The PDK used here is ASAP7 with modified .lib files: the timing, capacitance and power values were changed, while the .lef, .gds and wire RC files are unchanged. All results below are for the modified .lib, and differ from what the original PDK gives.

[src/rtl/baseball_pkg.sv]
// baseball_pkg: count limits, widths, event-priority enum and LED helper shared by the scoreboard stages.
package baseball_pkg;

    localparam int MAX_STRIKES = 3;
    localparam int MAX_BALLS   = 4;
    localparam int STRIKE_W    = $clog2(MAX_STRIKES);
    localparam int BALL_W      = $clog2(MAX_BALLS);

    localparam logic [STRIKE_W-1:0] STRIKE_LAST = STRIKE_W'(MAX_STRIKES - 1);
    localparam logic [BALL_W-1:0]   BALL_LAST   = BALL_W'(MAX_BALLS - 1);

    typedef enum logic [2:0] {
        EV_NONE,
        EV_CHANGE,
        EV_PLAY,
        EV_STRIKE,
        EV_FOUL,
        EV_BALL
    } ev_e;

    // Active-low bar graph: bit k-1 is 0 when n >= k.
    function automatic logic [2:0] led_bar(input logic [1:0] n);
        return {n < 2'd3, n < 2'd2, n == 2'd0};
    endfunction

endpackage

[src/rtl/btn_edge_detect.sv]
// btn_edge_detect: SYNC_STAGES-flop synchronizer plus rising-edge detector for one button.
// Detection stays disarmed until the pipeline holds post-reset samples, so a held button is ignored.
module btn_edge_detect #(
    parameter int SYNC_STAGES = 2
) (
    input  logic clk,
    input  logic reset,
    input  logic btn,
    output logic rise
);

    localparam int FILL_W = 3;
    localparam logic [FILL_W-1:0] FILL_DONE = FILL_W'(SYNC_STAGES + 1);

    logic [SYNC_STAGES-1:0] sync_q, sync_d;
    logic                   prev_q, prev_d;
    logic [FILL_W-1:0]      fill_q, fill_d;
    logic                   armed;

    always_comb begin
        sync_d = {sync_q[SYNC_STAGES-2:0], btn};
        prev_d = sync_q[SYNC_STAGES-1];
        armed  = fill_q == FILL_DONE;
        fill_d = armed ? fill_q : fill_q + 1'b1;
        rise   = armed & sync_q[SYNC_STAGES-1] & ~prev_q;
    end

    always_ff @(posedge clk or posedge reset) begin
        if (reset) begin
            sync_q <= '0;
            prev_q <= 1'b0;
            fill_q <= '0;
        end else begin
            sync_q <= sync_d;
            prev_q <= prev_d;
            fill_q <= fill_d;
        end
    end

endmodule

[src/rtl/ball_strike_count.sv]
// ball_strike_count: ball/strike counter with active-low LEDs and out/walk pulses.
// Foul handling is compiled in only when FOUL_EN is defined.
module ball_strike_count
    import baseball_pkg::*;
#(
    parameter int SYNC_STAGES = 2
) (
    input  logic clk,
    input  logic reset,
    input  logic strike_btn,
    input  logic ball_btn,
    input  logic foul_btn,
    input  logic play_btn,
    input  logic change_pulse,
    output logic strike1_led,
    output logic strike2_led,
    output logic ball1_led,
    output logic ball2_led,
    output logic ball3_led,
    output logic out_pulse,
    output logic walk_pulse
);

    logic strike_ev, ball_ev, play_ev, foul_ev;

    btn_edge_detect #(.SYNC_STAGES(SYNC_STAGES)) u_strike (
        .clk(clk), .reset(reset), .btn(strike_btn), .rise(strike_ev));
    btn_edge_detect #(.SYNC_STAGES(SYNC_STAGES)) u_ball (
        .clk(clk), .reset(reset), .btn(ball_btn), .rise(ball_ev));
    btn_edge_detect #(.SYNC_STAGES(SYNC_STAGES)) u_play (
        .clk(clk), .reset(reset), .btn(play_btn), .rise(play_ev));

`ifdef FOUL_EN
    btn_edge_detect #(.SYNC_STAGES(SYNC_STAGES)) u_foul (
        .clk(clk), .reset(reset), .btn(foul_btn), .rise(foul_ev));
`else
    logic unused_foul;
    assign unused_foul = foul_btn;
    assign foul_ev     = 1'b0;
`endif

    ev_e                 ev;
    logic [STRIKE_W-1:0] strikes_q, strikes_d;
    logic [BALL_W-1:0]   balls_q, balls_d;
    logic                out_q, out_d, walk_q, walk_d;
    logic [1:0]          s_led_q, s_led_d;
    logic [2:0]          b_led_q, b_led_d, s_bar;

    always_comb begin
        ev = change_pulse ? EV_CHANGE :
             play_ev      ? EV_PLAY   :
             strike_ev    ? EV_STRIKE :
             foul_ev      ? EV_FOUL   :
             ball_ev      ? EV_BALL   : EV_NONE;
        strikes_d = strikes_q;
        balls_d   = balls_q;
        out_d     = 1'b0;
        walk_d    = 1'b0;
        case (ev)
            EV_CHANGE, EV_PLAY: begin
                strikes_d = '0;
                balls_d   = '0;
            end
            EV_STRIKE: begin
                if (strikes_q == STRIKE_LAST) begin
                    strikes_d = '0;
                    balls_d   = '0;
                    out_d     = 1'b1;
                end else begin
                    strikes_d = strikes_q + 1'b1;
                end
            end
            EV_FOUL: begin
                if (strikes_q != STRIKE_LAST) strikes_d = strikes_q + 1'b1;
            end
            EV_BALL: begin
                if (balls_q == BALL_LAST) begin
                    strikes_d = '0;
                    balls_d   = '0;
                    walk_d    = 1'b1;
                end else begin
                    balls_d = balls_q + 1'b1;
                end
            end
            default: ;
        endcase
        s_bar   = led_bar(strikes_d);
        s_led_d = s_bar[1:0];
        b_led_d = led_bar(balls_d);
    end

    always_ff @(posedge clk or posedge reset) begin
        if (reset) begin
            strikes_q <= '0;
            balls_q   <= '0;
            out_q     <= 1'b0;
            walk_q    <= 1'b0;
            s_led_q   <= '1;
            b_led_q   <= '1;
        end else begin
            strikes_q <= strikes_d;
            balls_q   <= balls_d;
            out_q     <= out_d;
            walk_q    <= walk_d;
            s_led_q   <= s_led_d;
            b_led_q   <= b_led_d;
        end
    end

    assign {strike2_led, strike1_led}       = s_led_q;
    assign {ball3_led, ball2_led, ball1_led} = b_led_q;
    assign out_pulse  = out_q;
    assign walk_pulse = walk_q;

endmodule

[config.mk]
export PLATFORM = asap7
export DESIGN_NAME = ball_strike_count
export DESIGN_NICKNAME = d
export VERILOG_FILES = /design/src/rtl/baseball_pkg.sv /design/src/rtl/btn_edge_detect.sv /design/src/rtl/ball_strike_count.sv
export SDC_FILE = /design/constraint.sdc
export NUM_CORES = 1
export LEC_CHECK = 0
export BC_NLDM_LIB_FILES = /design/modified/asap7sc7p5t_AO_RVT_FF_nldm_211120.lib /design/modified/asap7sc7p5t_INVBUF_RVT_FF_nldm_220122.lib /design/modified/asap7sc7p5t_OA_RVT_FF_nldm_211120.lib /design/modified/asap7sc7p5t_SIMPLE_RVT_FF_nldm_211120.lib /design/modified/asap7sc7p5t_SEQ_RVT_FF_nldm_220123.lib
export BUFFER_PORTS_ARGS = -buffer_cell BUFx2_ASAP7_75t_R
export CORE_MARGIN = 1.5
export CORE_UTILIZATION = 55
export CORNER = BC
export CTS_BUF_LIST = BUFx2_ASAP7_75t_R
export DETAILED_ROUTE_END_ITERATION = 8
export PLACE_DENSITY_LB_ADDON = 0.12
export REMOVE_ABC_BUFFERS = 1
export SYNTH_ARGS = -nofsm -noshare
export SYNTH_HDL_FRONTEND = slang
export SYNTH_SLANG_ARGS = --single-unit
[constraint.sdc]
# times in ps, capacitances in fF
create_clock -name clk -period 280 [get_ports clk]
set_clock_uncertainty 15 [all_clocks]
set_input_delay 14 -clock clk [delete_from_list [all_inputs] [get_ports clk]]
set_output_delay 14 -clock clk [all_outputs]
set_load 0.5 [all_outputs]
[asap7_excerpts/config.mk]
# Some lines of asap7/config.mk
# The design's config.mk overrides what is set with ?=.
export DONT_USE_CELLS          = *x1p*_ASAP7* *xp*_ASAP7*
export DONT_USE_CELLS          += SDF* ICG*
export MIN_ROUTING_LAYER       ?= M2
export MIN_CLK_ROUTING_LAYER   ?= M4
export MAX_ROUTING_LAYER       ?= M7
[asap7_excerpts/tech.lef]
# Some lines of asap7/lef/asap7_tech_1x_201209.lef
LAYER M2
  TYPE ROUTING ;
  DIRECTION HORIZONTAL ;
  WIDTH 0.018 ;
  PITCH 0.045 0.036 ;
END M2
LAYER M3
  TYPE ROUTING ;
  DIRECTION VERTICAL ;
  PITCH 0.036 ;
  WIDTH 0.018 ;
END M3
LAYER M4
  TYPE ROUTING ;
  DIRECTION HORIZONTAL ;
  PITCH 0.048 ;
  WIDTH 0.024 ;
END M4
LAYER M5
  TYPE ROUTING ;
  DIRECTION VERTICAL ;
  PITCH 0.048 ;
  WIDTH 0.024 ;
END M5
LAYER M6
  TYPE ROUTING ;
  DIRECTION HORIZONTAL ;
  PITCH 0.064 ;
  WIDTH 0.032 ;
END M6
LAYER M7
  TYPE ROUTING ;
  DIRECTION VERTICAL ;
  PITCH 0.064 ;
  WIDTH 0.032 ;
  TYPE ROUTING ;
  DIRECTION VERTICAL ;
END M7
# Some lines of asap7/lef/asap7sc7p5t_28_R_1x_220121a.lef
SITE asap7sc7p5t
  CLASS CORE ;
  SIZE 0.054 BY 0.270 ;
END asap7sc7p5t
[asap7_excerpts/setRC.tcl]
# Some lines of asap7/setRC.tcl
# Resistance in kohm and capacitance in fF, per um of wire. Final timing uses extracted values instead.
set_layer_rc -layer M2 -resistance 4.62311E-02 -capacitance 1.84542E-01
set_layer_rc -layer M3 -resistance 3.63251E-02 -capacitance 1.53955E-01
set_layer_rc -layer M4 -resistance 2.03083E-02 -capacitance 1.89434E-01
set_layer_rc -layer M5 -resistance 1.93005E-02 -capacitance 1.71593E-01
set_layer_rc -layer M6 -resistance 1.18619E-02 -capacitance 1.76146E-01
set_layer_rc -layer M7 -resistance 1.25311E-02 -capacitance 1.47030E-01
set_wire_rc -signal -resistance 3.23151E-02 -capacitance 1.73323E-01
set_wire_rc -clock -resistance 5.13971E-02 -capacitance 1.44549E-01
[asap7_excerpts/modified/cells.lib]
/* modified .lib: these are not the original PDK's values */
/* An excerpt, not the whole library; the values are the modified ones that the flow read. It holds,
   for a selection of cell families, the type with the most total area after synthesis (run 1). Some
   cells of the worst setup path after synthesis (run 1) are included. Delay tables are given for
   some arcs of that path, cut to the rows and columns near its slews and loads. Of an arc's
   conditions, only those that set its delay on the path are kept. The other tables are samples, cut
   to their first index points. All files have the units and conditions of the first. Everything
   else is left out. */
/* /design/modified/asap7sc7p5t_AO_RVT_FF_nldm_211120.lib (modified) */
library (asap7sc7p5t_AO_RVT_FF_nldm_211120) {
  delay_model : table_lookup;
  capacitive_load_unit (1,ff);
  leakage_power_unit : "1pW";
  time_unit : "1ps";
  voltage_unit : "1V";
  nom_voltage : 0.77;
  lu_table_template (delay_template_7x7_x1) {
    variable_1 : input_net_transition;
    variable_2 : total_output_net_capacitance;
  }
  power_lut_template (power_template_7x7_x1) {
    variable_1 : input_transition_time;
    variable_2 : total_output_net_capacitance;
  }
  cell (AO21x1_ASAP7_75t_R) {
    area : 0.08748;
    leakage_power () {
      value : 106.62;
    }
    pin (Y) {
      direction : output;
      function : "(A1 * A2) + (B)";
      timing () {
        related_pin : "B";
        timing_sense : positive_unate;
        timing_type : combinational;
        when : "(!A1 * A2)";
        cell_rise (delay_template_7x7_x1) {
          index_1 ("5, 10, 20");
          index_2 ("0.72, 1.44, 2.88");
          values ( \
            "8.06754, 9.73261, 12.7886", \
            "9.2288, 10.872, 13.9375", \
            "10.8836, 12.5607, 15.6569" \
          );
        }
      }
      internal_power () {
        related_pin : "B";
        when : "(!A1 * !A2)";
        rise_power (power_template_7x7_x1) {
          index_1 ("5, 10, 20");
          index_2 ("0.72, 1.44");
          values ( \
            "0.0734922, 0.0769496", \
            "0.0699634, 0.0728084", \
            "0.0678972, 0.0704761" \
          );
        }
      }
    }
    pin (A1) {
      direction : input;
      capacitance : 0.818411;
    }
    pin (A2) {
      direction : input;
      capacitance : 0.837108;
    }
    pin (B) {
      direction : input;
      capacitance : 0.837491;
    }
  }
}
/* /design/modified/asap7sc7p5t_INVBUF_RVT_FF_nldm_220122.lib (modified) */
library (asap7sc7p5t_INVBUF_RVT_FF_nldm_211120) {
  lu_table_template (delay_template_7x7_x1) {
    variable_1 : input_net_transition;
    variable_2 : total_output_net_capacitance;
  }
  power_lut_template (power_template_7x7_x1) {
    variable_1 : input_transition_time;
    variable_2 : total_output_net_capacitance;
  }
  cell (BUFx2_ASAP7_75t_R) {
    area : 0.0729;
    leakage_power () {
      value : 162.65;
    }
    pin (Y) {
      direction : output;
      function : "A";
      timing () {
        related_pin : "A";
        timing_sense : positive_unate;
        timing_type : combinational;
        cell_rise (delay_template_7x7_x1) {
          index_1 ("5, 10, 20");
          index_2 ("1.44, 2.88, 5.76");
          values ( \
            "8.21312, 9.69331, 12.318", \
            "9.2, 10.6764, 13.3027", \
            "10.9489, 12.4161, 15.0358" \
          );
        }
      }
    }
    pin (A) {
      direction : input;
      capacitance : 0.536649;
    }
  }
  cell (INVx1_ASAP7_75t_R) {
    area : 0.04374;
    leakage_power () {
      value : 57.0784;
    }
    pin (Y) {
      direction : output;
      function : "!A";
      timing () {
        related_pin : "A";
        timing_sense : negative_unate;
        timing_type : combinational;
        cell_rise (delay_template_7x7_x1) {
          index_1 ("5, 10, 20");
          index_2 ("0.72, 1.44");
          values ( \
            "3.34624, 4.6186", \
            "4.2985, 5.70207", \
            "5.64612, 7.51049" \
          );
        }
      }
      internal_power () {
        related_pin : "A";
        rise_power (power_template_7x7_x1) {
          index_1 ("5, 10, 20");
          index_2 ("0.72, 1.44, 2.88");
          values ( \
            "0.0936684, 0.0964698, 0.0987684", \
            "0.0901866, 0.0918726, 0.093579", \
            "0.0914028, 0.0920616, 0.0926112" \
          );
        }
      }
    }
    pin (A) {
      direction : input;
      capacitance : 0.629019;
    }
  }
}
/* /design/modified/asap7sc7p5t_OA_RVT_FF_nldm_211120.lib (modified) */
library (asap7sc7p5t_OA_RVT_FF_nldm_211120) {
  lu_table_template (delay_template_7x7_x1) {
    variable_1 : input_net_transition;
    variable_2 : total_output_net_capacitance;
  }
  cell (OA21x2_ASAP7_75t_R) {
    area : 0.10206;
    leakage_power () {
      value : 183.509;
    }
    pin (Y) {
      direction : output;
      function : "(A1 * B) + (A2 * B)";
      timing () {
        related_pin : "A1";
        timing_sense : positive_unate;
        timing_type : combinational;
        cell_rise (delay_template_7x7_x1) {
          index_1 ("5, 10");
          index_2 ("1.44, 2.88, 5.76");
          values ( \
            "10.4149, 12.1, 14.9864", \
            "11.388, 13.0735, 15.9577" \
          );
        }
      }
    }
    pin (A1) {
      direction : input;
      capacitance : 0.618357;
    }
    pin (A2) {
      direction : input;
      capacitance : 0.64849;
    }
    pin (B) {
      direction : input;
      capacitance : 0.636321;
    }
  }
}
/* /design/modified/asap7sc7p5t_SIMPLE_RVT_FF_nldm_211120.lib (modified) */
library (asap7sc7p5t_SIMPLE_RVT_FF_nldm_250407) {
  lu_table_template (delay_template_7x7) {
    variable_1 : input_net_transition;
    variable_2 : total_output_net_capacitance;
  }
  cell (AND3x1_ASAP7_75t_R) {
    area : 0.08748;
    cell_leakage_power : 137.347;
    leakage_power () {
      value : 137.347;
    }
    pin (Y) {
      direction : output;
      function : "(A * B * C)";
      timing () {
        related_pin : "C";
        timing_sense : positive_unate;
        timing_type : combinational;
        cell_rise (delay_template_7x7) {
          index_1 ("10, 20");
          index_2 ("0.72, 1.44, 2.88");
          values ( \
            "16.7358, 19.18, 23.3674", \
            "17.8624, 20.3149, 24.5135" \
          );
        }
      }
    }
    pin (A) {
      direction : input;
      capacitance : 0.803586;
    }
    pin (B) {
      direction : input;
      capacitance : 0.75331;
    }
    pin (C) {
      direction : input;
      capacitance : 0.793863;
    }
  }
  cell (NAND2x1_ASAP7_75t_R) {
    area : 0.08748;
    cell_leakage_power : 97.8506;
    leakage_power () {
      value : 97.8506;
    }
    pin (Y) {
      direction : output;
      function : "(!A) + (!B)";
      timing () {
        related_pin : "A";
        timing_sense : negative_unate;
        timing_type : combinational;
        cell_rise (delay_template_7x7) {
          index_1 ("5, 10");
          index_2 ("0.72, 1.44");
          values ( \
            "7.057, 8.87905", \
            "8.54852, 10.3815" \
          );
        }
      }
    }
    pin (A) {
      direction : input;
      capacitance : 1.00345;
    }
    pin (B) {
      direction : input;
      capacitance : 1.00491;
    }
  }
  cell (NOR2x1_ASAP7_75t_R) {
    area : 0.08748;
    cell_leakage_power : 105.966;
    leakage_power () {
      value : 105.966;
    }
    pin (Y) {
      direction : output;
      function : "(!A * !B)";
      timing () {
        related_pin : "B";
        timing_sense : negative_unate;
        timing_type : combinational;
        cell_rise (delay_template_7x7) {
          index_1 ("5, 10, 20");
          index_2 ("2.88, 5.76");
          values ( \
            "8.08687, 13.2126", \
            "9.13953, 14.2844", \
            "11.2942, 16.4646" \
          );
        }
      }
    }
    pin (A) {
      direction : input;
      capacitance : 1.02407;
    }
    pin (B) {
      direction : input;
      capacitance : 1.03794;
    }
  }
  cell (OR2x2_ASAP7_75t_R) {
    area : 0.08748;
    cell_leakage_power : 257.386;
    leakage_power () {
      value : 257.386;
    }
    pin (Y) {
      direction : output;
      function : "(A) + (B)";
      timing () {
        related_pin : "A";
        timing_sense : positive_unate;
        timing_type : combinational;
        cell_fall (delay_template_7x7) {
          index_1 ("10, 20, 40");
          index_2 ("1.44, 2.88, 5.76");
          values ( \
            "16.9158, 19.2481, 23.1439", \
            "19.0389, 21.3722, 25.2636", \
            "22.3069, 24.7179, 28.7155" \
          );
        }
      }
    }
    pin (A) {
      direction : input;
      capacitance : 0.493742;
    }
    pin (B) {
      direction : input;
      capacitance : 0.491956;
    }
  }
  cell (OR5x1_ASAP7_75t_R) {
    area : 0.11664;
    pin (Y) {
      direction : output;
      function : "(A) + (B) + (C) + (D) + (E)";
      timing () {
        related_pin : "E";
        timing_sense : positive_unate;
        timing_type : combinational;
        cell_fall (delay_template_7x7) {
          index_1 ("5, 10, 20");
          index_2 ("0.72, 1.44");
          values ( \
            "29.9329, 32.9492", \
            "30.7267, 33.7355", \
            "32.1084, 35.1196" \
          );
        }
      }
    }
    pin (A) {
      direction : input;
      capacitance : 0.487912;
    }
    pin (B) {
      direction : input;
      capacitance : 0.449331;
    }
    pin (C) {
      direction : input;
      capacitance : 0.447608;
    }
    pin (D) {
      direction : input;
      capacitance : 0.447957;
    }
    pin (E) {
      direction : input;
      capacitance : 0.483018;
    }
  }
  cell (TIEHIx1_ASAP7_75t_R) {
    area : 0.04374;
    cell_leakage_power : 2.04104;
    leakage_power () {
      value : 2.04104;
    }
    pin (H) {
      direction : output;
      function : "1";
    }
  }
}
/* /design/modified/asap7sc7p5t_SEQ_RVT_FF_nldm_220123.lib (modified) */
library (asap7sc7p5t_SEQ_RVT_FF_nldm_220123) {
  lu_table_template (delay_template_7x7) {
    variable_1 : input_net_transition;
    variable_2 : total_output_net_capacitance;
  }
  power_lut_template (passive_power_template_7x1) {
    variable_1 : input_transition_time;
  }
  cell (DFFASRHQNx1_ASAP7_75t_R) {
    area : 0.37908;
    leakage_power () {
      value : 261.219;
    }
    pin (QN) {
      direction : output;
      function : "IQN";
      timing () {
        related_pin : "CLK";
        timing_sense : non_unate;
        timing_type : rising_edge;
        cell_fall (delay_template_7x7) {
          index_1 ("5, 10, 20");
          index_2 ("1.44, 2.88");
          values ( \
            "25.4776, 29.4567", \
            "26.4461, 30.4255", \
            "28.2076, 32.1924" \
          );
        }
      }
    }
    pin (CLK) {
      direction : input;
      capacitance : 0.488057;
      internal_power () {
        when : "(!D * !RESETN * !SETN * !QN)";
        rise_power (passive_power_template_7x1) {
          index_1 ("5, 10");
          values ( \
            "0.20739, 0.204389" \
          );
        }
      }
    }
    pin (D) {
      direction : input;
      capacitance : 0.604726;
    }
    pin (RESETN) {
      direction : input;
      capacitance : 0.778822;
    }
    pin (SETN) {
      direction : input;
      capacitance : 1.12953;
    }
    ff (IQN,IQNN) {
      clear : "!SETN";
      clocked_on : "CLK";
      next_state : "!D";
      preset : "!RESETN";
    }
  }
}
# results with the modified .lib
======== The excerpt's cells in the synthesized netlist (run 1) ========
cells by type
  cell              number  area (um^2)
  DFFASRHQNx1       29      10.993
  INVx1             27      1.181
  AO21x1            6       0.525
  NOR2x1            6       0.525
  OA21x2            5       0.510
  AND3x1            5       0.437
  OR2x2             4       0.350
  OR5x1             2       0.233
  NAND2x1           2       0.175
  BUFx2             1       0.073
  TIEHIx1           1       0.044
  other types (13)  18      2.085
  all cells         106     17.132

======== Worst setup path after synthesis (run 1), arc by arc ========
Ideal clock, no wire load.
launch
  kind .................................... reg-to-reg
  clock arrival at the launching flip-flop .. 0.0 ps
arcs
  cell         pins     edge in and out  slew at the input (ps)  fanout  output load (fF)  arc delay (ps)
  DFFASRHQNx1  CLK->QN  rise->fall       0.0                     4       2.49              27.4
  OR2x2        A->Y     fall->fall       15.6                    2       1.19              17.7
  OR5x1        E->Y     fall->fall       7.1                     1       1.04              31.6
  NOR2x1       B->Y     fall->rise       12.4                    3       3.35              10.5
  AND3x1       C->Y     rise->rise       16.1                    2       2.47              22.9
  AO21x1       B->Y     rise->rise       18.1                    1       0.60              10.3
at the end point
  arrival time ............................ 120.4 ps
  required time ........................... 255.8 ps
  path slack .............................. 135.4 ps

# results with the modified .lib
==> results of run 1 <==
==> cell type report <==
type                    count  area (um^2)  area share
clock buffers               5       0.3645     0.01671
tie cells                  29        1.268     0.05816
repair buffers             25        1.823     0.08356
multi-input cells          46        4.724      0.2166
flip-flops and latches     29        10.99      0.5040
clock inverters             3       0.1750    0.008021
inverters                  29        1.298     0.05949
well taps                  40        1.166     0.05348
==> Yosys cell counts <==
cell type,instances
DFFASRHQNx1,29
INVx1,27
AO21x1,6
NOR2x1,6
AND3x1,5
OA21x2,5
OR2x2,4
OR3x1,3
AND2x2,2
AOI21x1,2
INVx2,2
NAND2x1,2
OR5x1,2
AND3x2,1
AND4x1,1
AND5x2,1
AO221x1,1
AOI22x1,1
BUFx2,1
NOR3x1,1
OA211x2,1
OR3x4,1
OR4x1,1
TIEHIx1,1
==> power groups by stage <==
stage               Clock (W)  Sequential (W)  Combinational (W)
finish              0.0000787       0.0000773          0.0000241
global route        0.0000845       0.0000775          0.0000257
CTS                 0.0000799       0.0000773          0.0000240
detailed placement          0       0.0000789          0.0000199
global placement            0       0.0000788          0.0000196
floorplan                   0       0.0000786          0.0000161
==> per-stage QoR <==
stage          std cells    power, W  hold WS [ps]  area [um^2]  setup WS [ps]
2_1_floorplan        133  0.00009468        -7.282        18.28          135.4
4_1_cts              206   0.0001811         2.699        21.81          128.4
3_3_place_gp         185  0.00009840       -0.3021        20.32          131.9
3_5_place_dp         185  0.00009885       -0.2759        20.32          130.7
5_1_grt              206   0.0001877         2.791        21.81          124.1
6_report             206   0.0001801         3.438        21.81          128.0
==> sequential cells by signal (all words and copies together), names as in the netlist <==
name / count
b_led_q: 3
u_ball.fill_q: 3
u_play.fill_q: 3
u_strike.fill_q: 3
balls_q: 2
s_led_q: 2
strikes_q: 2
u_ball.sync_q: 2
u_play.sync_q: 2
u_strike.sync_q: 2
out_pulse: 1
u_ball.prev_q: 1
u_play.prev_q: 1
u_strike.prev_q: 1
walk_pulse: 1
==> per-layer routing <==
| layer | track usage | vias to the layer above |
|---|---|---|
| M5 | 0.01758 | 0 |
| M2 | 0.07548 | 562 |
| M3 | 0.09184 | 35 |
| M7 | 0 | - |
| M4 | 0.02704 | 7 |
| M6 | 0 | 0 |
| M1 | - | 419 |
==> worst max-delay path by stage <==
stage / startpoint / endpoint / slack, ps / cells past startpoint
CTS: u_strike.fill_q[0] / strikes_q[1] / 128 / 5
finish: u_strike.fill_q[0] / strikes_q[1] / 128 / 5
global route: u_strike.fill_q[0] / strikes_q[1] / 124 / 5
global placement: u_ball.fill_q[2] / b_led_q[2] / 132 / 5
floorplan: u_strike.fill_q[0] / strikes_q[1] / 135 / 5
detailed placement: u_ball.fill_q[2] / b_led_q[2] / 131 / 5
==> critical path, stage by stage (launching register included) <==
cell         delay [ps]
DFFASRHQNx1          30
OR2x2                18
OR5x1                32
NOR2x1               11
AND3x1               24
AO21x1               11
==> repair_timing <==
item                                   CTS  global route
endpoints found under the hold margin    5             0
hold buffers                            13             0
setup endpoints to repair                0             0
==> cells by family after synthesis <==
group                  count (synthesis)  synth area share
AO/OA/AOI/OAI                         16           0.09787
flip-flops                            29            0.6417
AND/OR/NAND/NOR                       30            0.1779
other                                  1          0.002553
buffers and inverters                 30           0.08000
==> flow_summary_export.csv, run 1 <==
group,metric,value,unit
global_routing,grt_pass1_vias,1058,
drt,wl_m3,122,um
die,dieArea,73.63,um^2
setup_path,regToRegSetupSlack,128,ps
final_layout,layout_commonest_cell,"BUFx2",
setup_path,reg2reg_depth,5,
placement,gp_congestion,0.4705,
global_routing,grt_pass1_wl,419,um
logic_synthesis,synth_area_leader_cell,"DFFASRHQNx1",
worst_hold_path,hp-class,"input pin to flop",
setup_path,rr_startpoint,"u_strike.fill_q[0]",
sta,report.final.slew_viol_count,0,
power_and_ir_drop,p_switching,0.00006822,W
drt,drt_iter0_drc,14,
clock_tree,cts_setup_buffers,0,
die,dieHeight,8.581,um
setup_path,crit_type,"flop to flop",
logic_synthesis,yosysUniqueCellTypes,24,
clock_tree,clkTransAtPathRegs,13,ps
power_and_ir_drop,switching_share,0.3788,
logic_synthesis,yosysTopAreaCellShare,0.6417,
final_layout,area_growth,27.32,%
drt,ant_nets,0,
sta,max_slew_margin,0.6291,
die,std_cell_rows,20,
drt,wirelength_m2,85,um
status,status,"finished clean",
power_and_ir_drop,pwr-share-comb,0.134,
sta,fin_setup_tns,0,ps
power_and_ir_drop,ir_drop,0.003730,V
sta,finalCritPeriodShare,0.5430,
power_and_ir_drop,p_seq_frac,0.429,
clock_tree,clkLatencyLatePin,22,ps
placement,port_buffers,12,
logic_synthesis,ys_ff_latch,29,
global_routing,grt-ovfl-total,0,
clock_tree,post_cts_resized,0,
setup_path,critPathCaptureType,"flop",
global_routing,grt_max_degree,30,
setup_path,start_kind,"flop",
logic_synthesis,netlist_area,17.13,um^2
setup_path,cp_max_fo,4,
sta,setup_violations,0,
final_layout,nets,172,
final_layout,n_fill_cell,154,
final_layout,diodes,0,
worst_hold_path,whs_endpoint,"out_pulse",
setup_path,crit_arrival,150,ps
logic_synthesis,yosysWarnings,1,
drt,via_count,1023,
placement,hpwl,169.9,um
clock_tree,tritoncts,"built",
worst_hold_path,min_from,"change_pulse",
sta,tightest_slew,118.7,ps
worst_hold_path,holdPathStages,4,
logic_synthesis,syn_inst,106,
power_and_ir_drop,p_leak,16.44,nW
logic_synthesis,synth.area.top_cells,"DFFASRHQNx1 (64%), INVx1 (6.9%), AO21x1 (3.1%)",
setup_path,required,278,ps
die,dieWidth,8.581,um
power_and_ir_drop,p_per_area,8257,nW/um^2
global_routing,grtUsageTotal,0.04337,
clock_tree,cts.sinks,29,
power_and_ir_drop,clockPowerShare,0.437,
drt,drc,0,
run,drv_cap,0,
drt,wl,232,um
sta,fmax,6577,MHz
power_and_ir_drop,p_int,0.0001119,W
logic_synthesis,ys_seq_area_frac,0.6417,
die,pin_count,14,
final_layout,layout_common_cells,"BUFx2 (30), DFFASRHQNx1 (29), TIEHIx1 (29)",
sta,period_minus_slack,152.0,ps
drt,first_pass_iters,3,
clock_tree,cts_max_path_buffers,2,
drt,via_per_inst,4.966,
sta,rsz0062_at_grt,"no",
clock_tree,h-tree-depth,2,
final_layout,fin_util,0.7262,
drt,m4_length,18,um
die,initial_core_util,0.5704,
die,core_area,30.03,um^2
drt,wl_per_cell,1.126,um
clock_tree,cts-buffers-inserted,5,
logic_synthesis,syn_area_per_cell,0.1616,um^2
setup_path,r2r-end,"strikes_q[1]",
final_layout,final_layout_size_suffix_gt1_frac,0.3012,
sta,finalHoldViolCount,0,
clock_tree,ctsRootBufferMaster,"BUFx2",
drt,highest_layer,"M5",
No activity file was read; power rests on OpenSTA's default activity.
==> inputs of run 2 (changes only) <==
--- a/config.mk
+++ b/config.mk
@@ -8,7 +8,7 @@
 export BC_NLDM_LIB_FILES = /design/modified/asap7sc7p5t_AO_RVT_FF_nldm_211120.lib /design/modified/asap7sc7p5t_INVBUF_RVT_FF_nldm_220122.lib /design/modified/asap7sc7p5t_OA_RVT_FF_nldm_211120.lib /design/modified/asap7sc7p5t_SIMPLE_RVT_FF_nldm_211120.lib /design/modified/asap7sc7p5t_SEQ_RVT_FF_nldm_220123.lib
 export BUFFER_PORTS_ARGS = -buffer_cell BUFx2_ASAP7_75t_R
 export CORE_MARGIN = 1.5
-export CORE_UTILIZATION = 55
+export CORE_UTILIZATION = 54
 export CORNER = BC
 export CTS_BUF_LIST = BUFx2_ASAP7_75t_R
 export DETAILED_ROUTE_END_ITERATION = 8
==> constraint.sdc (replaced) <==
# times in ps, capacitances in fF
create_clock -name clk -period 139 [get_ports clk]
set_clock_uncertainty 15 [all_clocks]
set_input_delay 6.95 -clock clk [delete_from_list [all_inputs] [get_ports clk]]
set_output_delay 6.95 -clock clk [all_outputs]
set_load 0.5 [all_outputs]
# results with the modified .lib
==> flow_summary_export.csv, run 2 (synthesis gave the netlist of run 1 again) <==
group,metric,value,unit
final_layout,diodes,0,
placement,place_ws,-3.033,ps
clock_tree,clkTransAtPathRegs,13,ps
final_layout,fin_util,0.8120,
die,initial_core_util,0.5649,
final_layout,area_growth,43.75,%
final_layout,nets,202,
final_layout,layout_commonest_cell,"BUFx2",
drt,ant_nets,0,
setup_path,crit_path_max_incr_delay,30,ps
drt,wl_m3,157,um
final_layout,n_fill_cell,147,
worst_hold_path,hp-class,"input pin to flop",
power_and_ir_drop,switching_share,0.3846,
final_layout,final_layout_size_suffix_gt1_frac,0.4184,
setup_path,cp_slowest_cell,"OR5x1",
die,dieHeight,8.632,um
sta,setup_ws,-3.587,ps
drt,wl_per_cell,1.174,um
drt,wirelength_m2,92,um
run,drv_cap,0,
global_routing,grt_pass1_wl,498,um
clock_tree,ctsRootBufferMaster,"BUFx2",
global_routing,grt-ovfl-total,0,
drt,via_count,1170,
power_and_ir_drop,p_seq_frac,0.403,
placement,port_buffers,12,
status,violations,"negative setup slack",
sta,setup_violations,6,
sta,report.final.slew_viol_count,0,
drt,via_per_inst,4.958,
die,std_cell_rows,20,
setup_path,regToRegSetupSlack,-4,ps
placement,gp_congestion,0.4850,
clock_tree,cts_max_path_buffers,2,
global_routing,grt_pass1_vias,1220,
power_and_ir_drop,ir_drop,0.008876,V
power_and_ir_drop,pwr-share-comb,0.163,
setup_path,reg2reg_depth,6,
die,core_area,30.33,um^2
drt,m4_length,19,um
global_routing,grt_max_degree,20,
sta,max_slew_margin,0.7436,
power_and_ir_drop,p_switching,0.0001483,W
die,dieArea,74.51,um^2
setup_path,start_kind,"flop",
setup_path,crit_arrival,140,ps
die,pin_count,14,
global_routing,grtUsageTotal,0.05099,
final_layout,layout_common_cells,"BUFx2 (36), DFFASRHQNx1 (29), TIEHIx1 (29)",
drt,first_pass_iters,4,
drt,drt_iter0_drc,17,
sta,finalHoldViolCount,0,
power_and_ir_drop,p_per_area,15660,nW/um^2
setup_path,required,137,ps
power_and_ir_drop,clockPowerShare,0.434,
sta,finalCritPeriodShare,1.026,
sta,period_minus_slack,142.6,ps
setup_path,rr_startpoint,"u_ball.prev_q",
power_and_ir_drop,p_leak,22.47,nW
setup_path,endpoint,"s_led_q[0]",
setup_path,startpoint,"u_ball.prev_q",
sta,tightest_slew,82.05,ps
drt,drc,0,
placement,hpwl,190.5,um
sta,rsz0062_at_grt,"yes",
setup_path,crit_type,"flop to flop",
die,dieWidth,8.632,um
setup_path,cp_cell_sequence,"INVx1 > OR5x1 > BUFx3 > OR3x1 > AND3x4 > AOI22x1",
clock_tree,cts.sinks,29,
clock_tree,h-tree-depth,2,
power_and_ir_drop,p_int,0.0002373,W
sta,fmax,7013,MHz
clock_tree,tritoncts,"built",
drt,wl,277,um
setup_path,r2r-end,"s_led_q[0]",
clock_tree,cts-buffers-inserted,5,
clock_tree,clkLatencyLatePin,23,ps
status,status,"finished, violations left",
setup_path,critPathCaptureType,"flop",
setup_path,cp_max_fo,4,
[run 2: cell types whose count changed in the layout (fill, tap and decap cells not counted), sizes merged]
cell	delta
BUF	+30
[run 2: power groups by stage]
stage	sequential, W	clock [W]	combinational, W
detailed placement	0.000159	0	0.0000453
global route	0.000156	0.000178	0.0000664
global placement	0.000158	0	0.0000446
floorplan	0.000158	0	0.0000324
CTS	0.000155	0.000169	0.0000620
finish	0.000155	0.000167	0.0000629
[run 2: how the worst min path moves through the flow]
stage,from,endpoint,depth (start not counted)
floorplan,ball_btn,u_ball.sync_q[0],0
global route,change_pulse,out_pulse,5
global placement,play_btn,u_play.sync_q[0],1
detailed placement,ball_btn,u_ball.sync_q[0],1
finish,change_pulse,out_pulse,5
CTS,change_pulse,out_pulse,5
[run 2: critical path: cells and delay by family (launching register included)]
| family | cells | cell delay (ps) |
|---|---|---|
| AO/OA/AOI/OAI | 1 | 8 |
| buffers and inverters | 2 | 13 |
| flip-flops | 1 | 25 |
| AND/OR/NAND/NOR | 3 | 70 |
[run 2: metal layers]
| layer | GRT usage | vias up | part of all wire |
|---|---|---|---|
| M1 | - | 479 | - |
| M2 | 0.08578 | 631 | 0.33 |
| M3 | 0.1169 | 47 | 0.57 |
| M4 | 0.02576 | 13 | 0.069 |
| M5 | 0.01854 | 0 | 0.032 |
| M6 | 0 | 0 | 0 |
| M7 | 0 | - | 0 |
[run 2: timing repair]
| item | CTS | global route |
|---|---|---|
| hold endpoints to repair | 26 | 0 |
| setup endpoints to repair | 7 | 8 |
| pin swaps | 12 | 2 |
| hold buffers | 19 | 0 |
| resized for setup | 3 | 1 |
| setup buffers | 8 | 0 |
[run 2: final cells by class]
class                   instances  area, um^2  share of cell area
tie cells                      29       1.268             0.05151
well taps                      40       1.166             0.04737
clock buffers                   5      0.3645             0.01480
inverters                      29       1.312             0.05329
clock inverters                 3      0.2041            0.008289
repair buffers                 55       4.476              0.1818
flip-flops and latches         29       10.99              0.4464
multi-input cells              46       4.841              0.1966
[run 2: through the flow]
stage / instances / setup TNS (ps) / total power [W] / area [um^2] / hold WS (ps)
detailed placement: 201 / -7.002 / 0.0002040 / 21.78 / -7.364
CTS: 236 / -8.476 / 0.0003864 / 24.61 / 2.840
global placement: 201 / -1.140 / 0.0002030 / 21.78 / -7.401
global route: 236 / -36.24 / 0.0003999 / 24.63 / 2.604
finish: 236 / -11.94 / 0.0003855 / 24.63 / 2.834
floorplan: 133 / -21.28 / 0.0001907 / 18.28 / -14.33
==> inputs of run 3 (changes only) <==
--- a/config.mk
+++ b/config.mk
@@ -12,6 +12,7 @@
 export CORNER = BC
 export CTS_BUF_LIST = BUFx2_ASAP7_75t_R
 export DETAILED_ROUTE_END_ITERATION = 8
+export MAX_ROUTING_LAYER = M5
 export PLACE_DENSITY_LB_ADDON = 0.12
 export REMOVE_ABC_BUFFERS = 1
 export SYNTH_ARGS = -nofsm -noshare
# results with the modified .lib
==> flow_summary_export.csv, run 3 (synthesis gave the netlist of run 1 again) <==
group,metric,value,unit
clock_tree,cts_max_path_buffers,2,
setup_path,required,143,ps
die,std_cell_rows,20,
final_layout,fin_util,0.7952,
drt,ant_nets,0,
power_and_ir_drop,p_leak,21.35,nW
power_and_ir_drop,ir_drop,0.009896,V
drt,via_count,1171,
worst_hold_path,hp-class,"input pin to async pin",
sta,setup_ws,-3.756,ps
global_routing,grt-ovfl-total,0,
final_layout,layout_commonest_cell,"BUFx2",
setup_path,start_kind,"flop",
final_layout,final_layout_size_suffix_gt1_frac,0.4000,
sta,finalHoldViolCount,0,
setup_path,reg2reg_depth,6,
power_and_ir_drop,p_int,0.0002320,W
drt,wl,287,um
clock_tree,ctsRootBufferMaster,"BUFx2",
clock_tree,clkTransAtPathRegs,12,ps
run,drv_cap,0,
drt,first_pass_iters,4,
drt,via_per_inst,5.091,
setup_path,regToRegSetupSlack,-4,ps
die,initial_core_util,0.5649,
power_and_ir_drop,p_seq_frac,0.428,
die,pin_count,14,
global_routing,grt_pass1_wl,482,um
drt,wl_per_cell,1.248,um
placement,place_ws,-2.534,ps
global_routing,grtUsageTotal,0.06449,
power_and_ir_drop,p_per_area,15090,nW/um^2
setup_path,critPathCaptureType,"flop",
final_layout,nets,198,
setup_path,crit_type,"flop to flop",
drt,drc,0,
setup_path,crit_arrival,146,ps
die,dieArea,74.51,um^2
status,status,"finished, violations left",
global_routing,grt_max_degree,16,
sta,period_minus_slack,142.8,ps
placement,port_buffers,12,
sta,fmax,7005,MHz
setup_path,cp_max_fo,6,
die,core_area,30.33,um^2
status,violations,"negative setup slack",
power_and_ir_drop,switching_share,0.3626,
setup_path,r2r-end,"b_led_q[2]",
clock_tree,h-tree-depth,2,
final_layout,diodes,0,
sta,fin_setup_tns,-11.00,ps
power_and_ir_drop,p_switching,0.0001320,W
clock_tree,clkLatencyLatePin,22,ps
die,dieWidth,8.632,um
final_layout,area_growth,40.77,%
clock_tree,cts.sinks,29,
placement,gp_congestion,0.5185,
die,dieHeight,8.632,um
final_layout,n_fill_cell,151,
sta,report.final.slew_viol_count,0,
sta,rsz0062_at_grt,"yes",
clock_tree,tritoncts,"built",
placement,dp.cells,201,
final_layout,final_cells,230,
setup_path,rr_startpoint,"u_strike.fill_q[0]",
final_layout,layout_common_cells,"BUFx2 (36), DFFASRHQNx1 (29), TIEHIx1 (29)",
sta,finalCritPeriodShare,1.027,
power_and_ir_drop,pwr-share-comb,0.169,
drt,drt_iter0_drc,23,
sta,setup_violations,6,
sta,tightest_slew,65.56,ps
clock_tree,cts-buffers-inserted,5,
placement,hpwl,196.7,um
power_and_ir_drop,clockPowerShare,0.403,
global_routing,grt_pass1_vias,1172,
sta,max_slew_margin,0.7951,
==> run 3: cell count changes in the layout (fill, tap and decap cells not counted), sizes merged <==
| cell | delta |
|---|---|
| BUF | -4 |
| INV | -2 |
==> run 3: worst max path at each step <==
stage	start	to	slack [ps]	depth (start not counted)
2_1_floorplan	u_strike.fill_q[0]	strikes_q[1]	-6	5
3_3_place_gp	u_ball.fill_q[2]	b_led_q[2]	-1	6
3_5_place_dp	u_strike.fill_q[0]	b_led_q[2]	-3	5
4_1_cts	u_strike.fill_q[1]	b_led_q[2]	-4	5
5_1_grt	u_strike.fill_q[0]	b_led_q[2]	-9	6
6_report	u_strike.fill_q[0]	b_led_q[2]	-4	6
==> run 3: area by class of cell <==
class | count | area [um^2] | area share
Clock buffer | 5 | 0.3645 | 0.01511
Timing Repair Buffer | 51 | 4.068 | 0.1687
Inverter | 29 | 1.312 | 0.05441
Tie cell | 29 | 1.268 | 0.05260
Tap cell | 40 | 1.166 | 0.04837
Sequential cell | 29 | 10.99 | 0.4559
Clock inverter | 1 | 0.05832 | 0.002418
Multi-Input combinational cell | 46 | 4.884 | 0.2025
==> run 3: stage by stage <==
step	hold slack [ps]	total power [W]	cell area, um^2
2_1_floorplan	-14.33	0.0001907	18.28
3_3_place_gp	-7.366	0.0002021	21.72
3_5_place_dp	-7.352	0.0002032	21.72
4_1_cts	1.502	0.0003619	23.72
5_1_grt	2.326	0.0003781	24.12
6_report	0.2998	0.0003640	24.12
==> run 3: what timing repair did <==
action	in CTS	in global routing
resized for setup	1	3
setup endpoints to repair	6	9
setup buffers	1	3
cloned	0	0
pin swaps	9	5
hold buffers	19	0
hold endpoints to repair	22	0
==> run 3: power by group through the flow <==
stage | sequential [W] | combinational, W | clock, W
CTS | 0.000156 | 0.0000580 | 0.000148
global placement | 0.000158 | 0.0000437 | 0
finish | 0.000156 | 0.0000616 | 0.000147
floorplan | 0.000158 | 0.0000324 | 0
detailed placement | 0.000159 | 0.0000445 | 0
global route | 0.000156 | 0.0000648 | 0.000157
==> run 3: metal layers <==
metal / up-vias / share of wire / global-route usage / routed length (um)
M7: - / 0 / - / 0
M6: 0 / 0 / - / 0
M5: 0 / 0.024 / 0.01472 / 7
M4: 8 / 0.070 / 0.02523 / 20
M3: 47 / 0.56 / 0.1116 / 162
M2: 647 / 0.33 / 0.08815 / 96
M1: 469 / - / - / -
==> run 3: critical path: stages (launching register included) <==
cell and delay (ps):
DFFASRHQNx1 28, INVx1 7, AND5x2 26, BUFx3 10, OA21x2 10, OR4x1 26
OR2x2 16
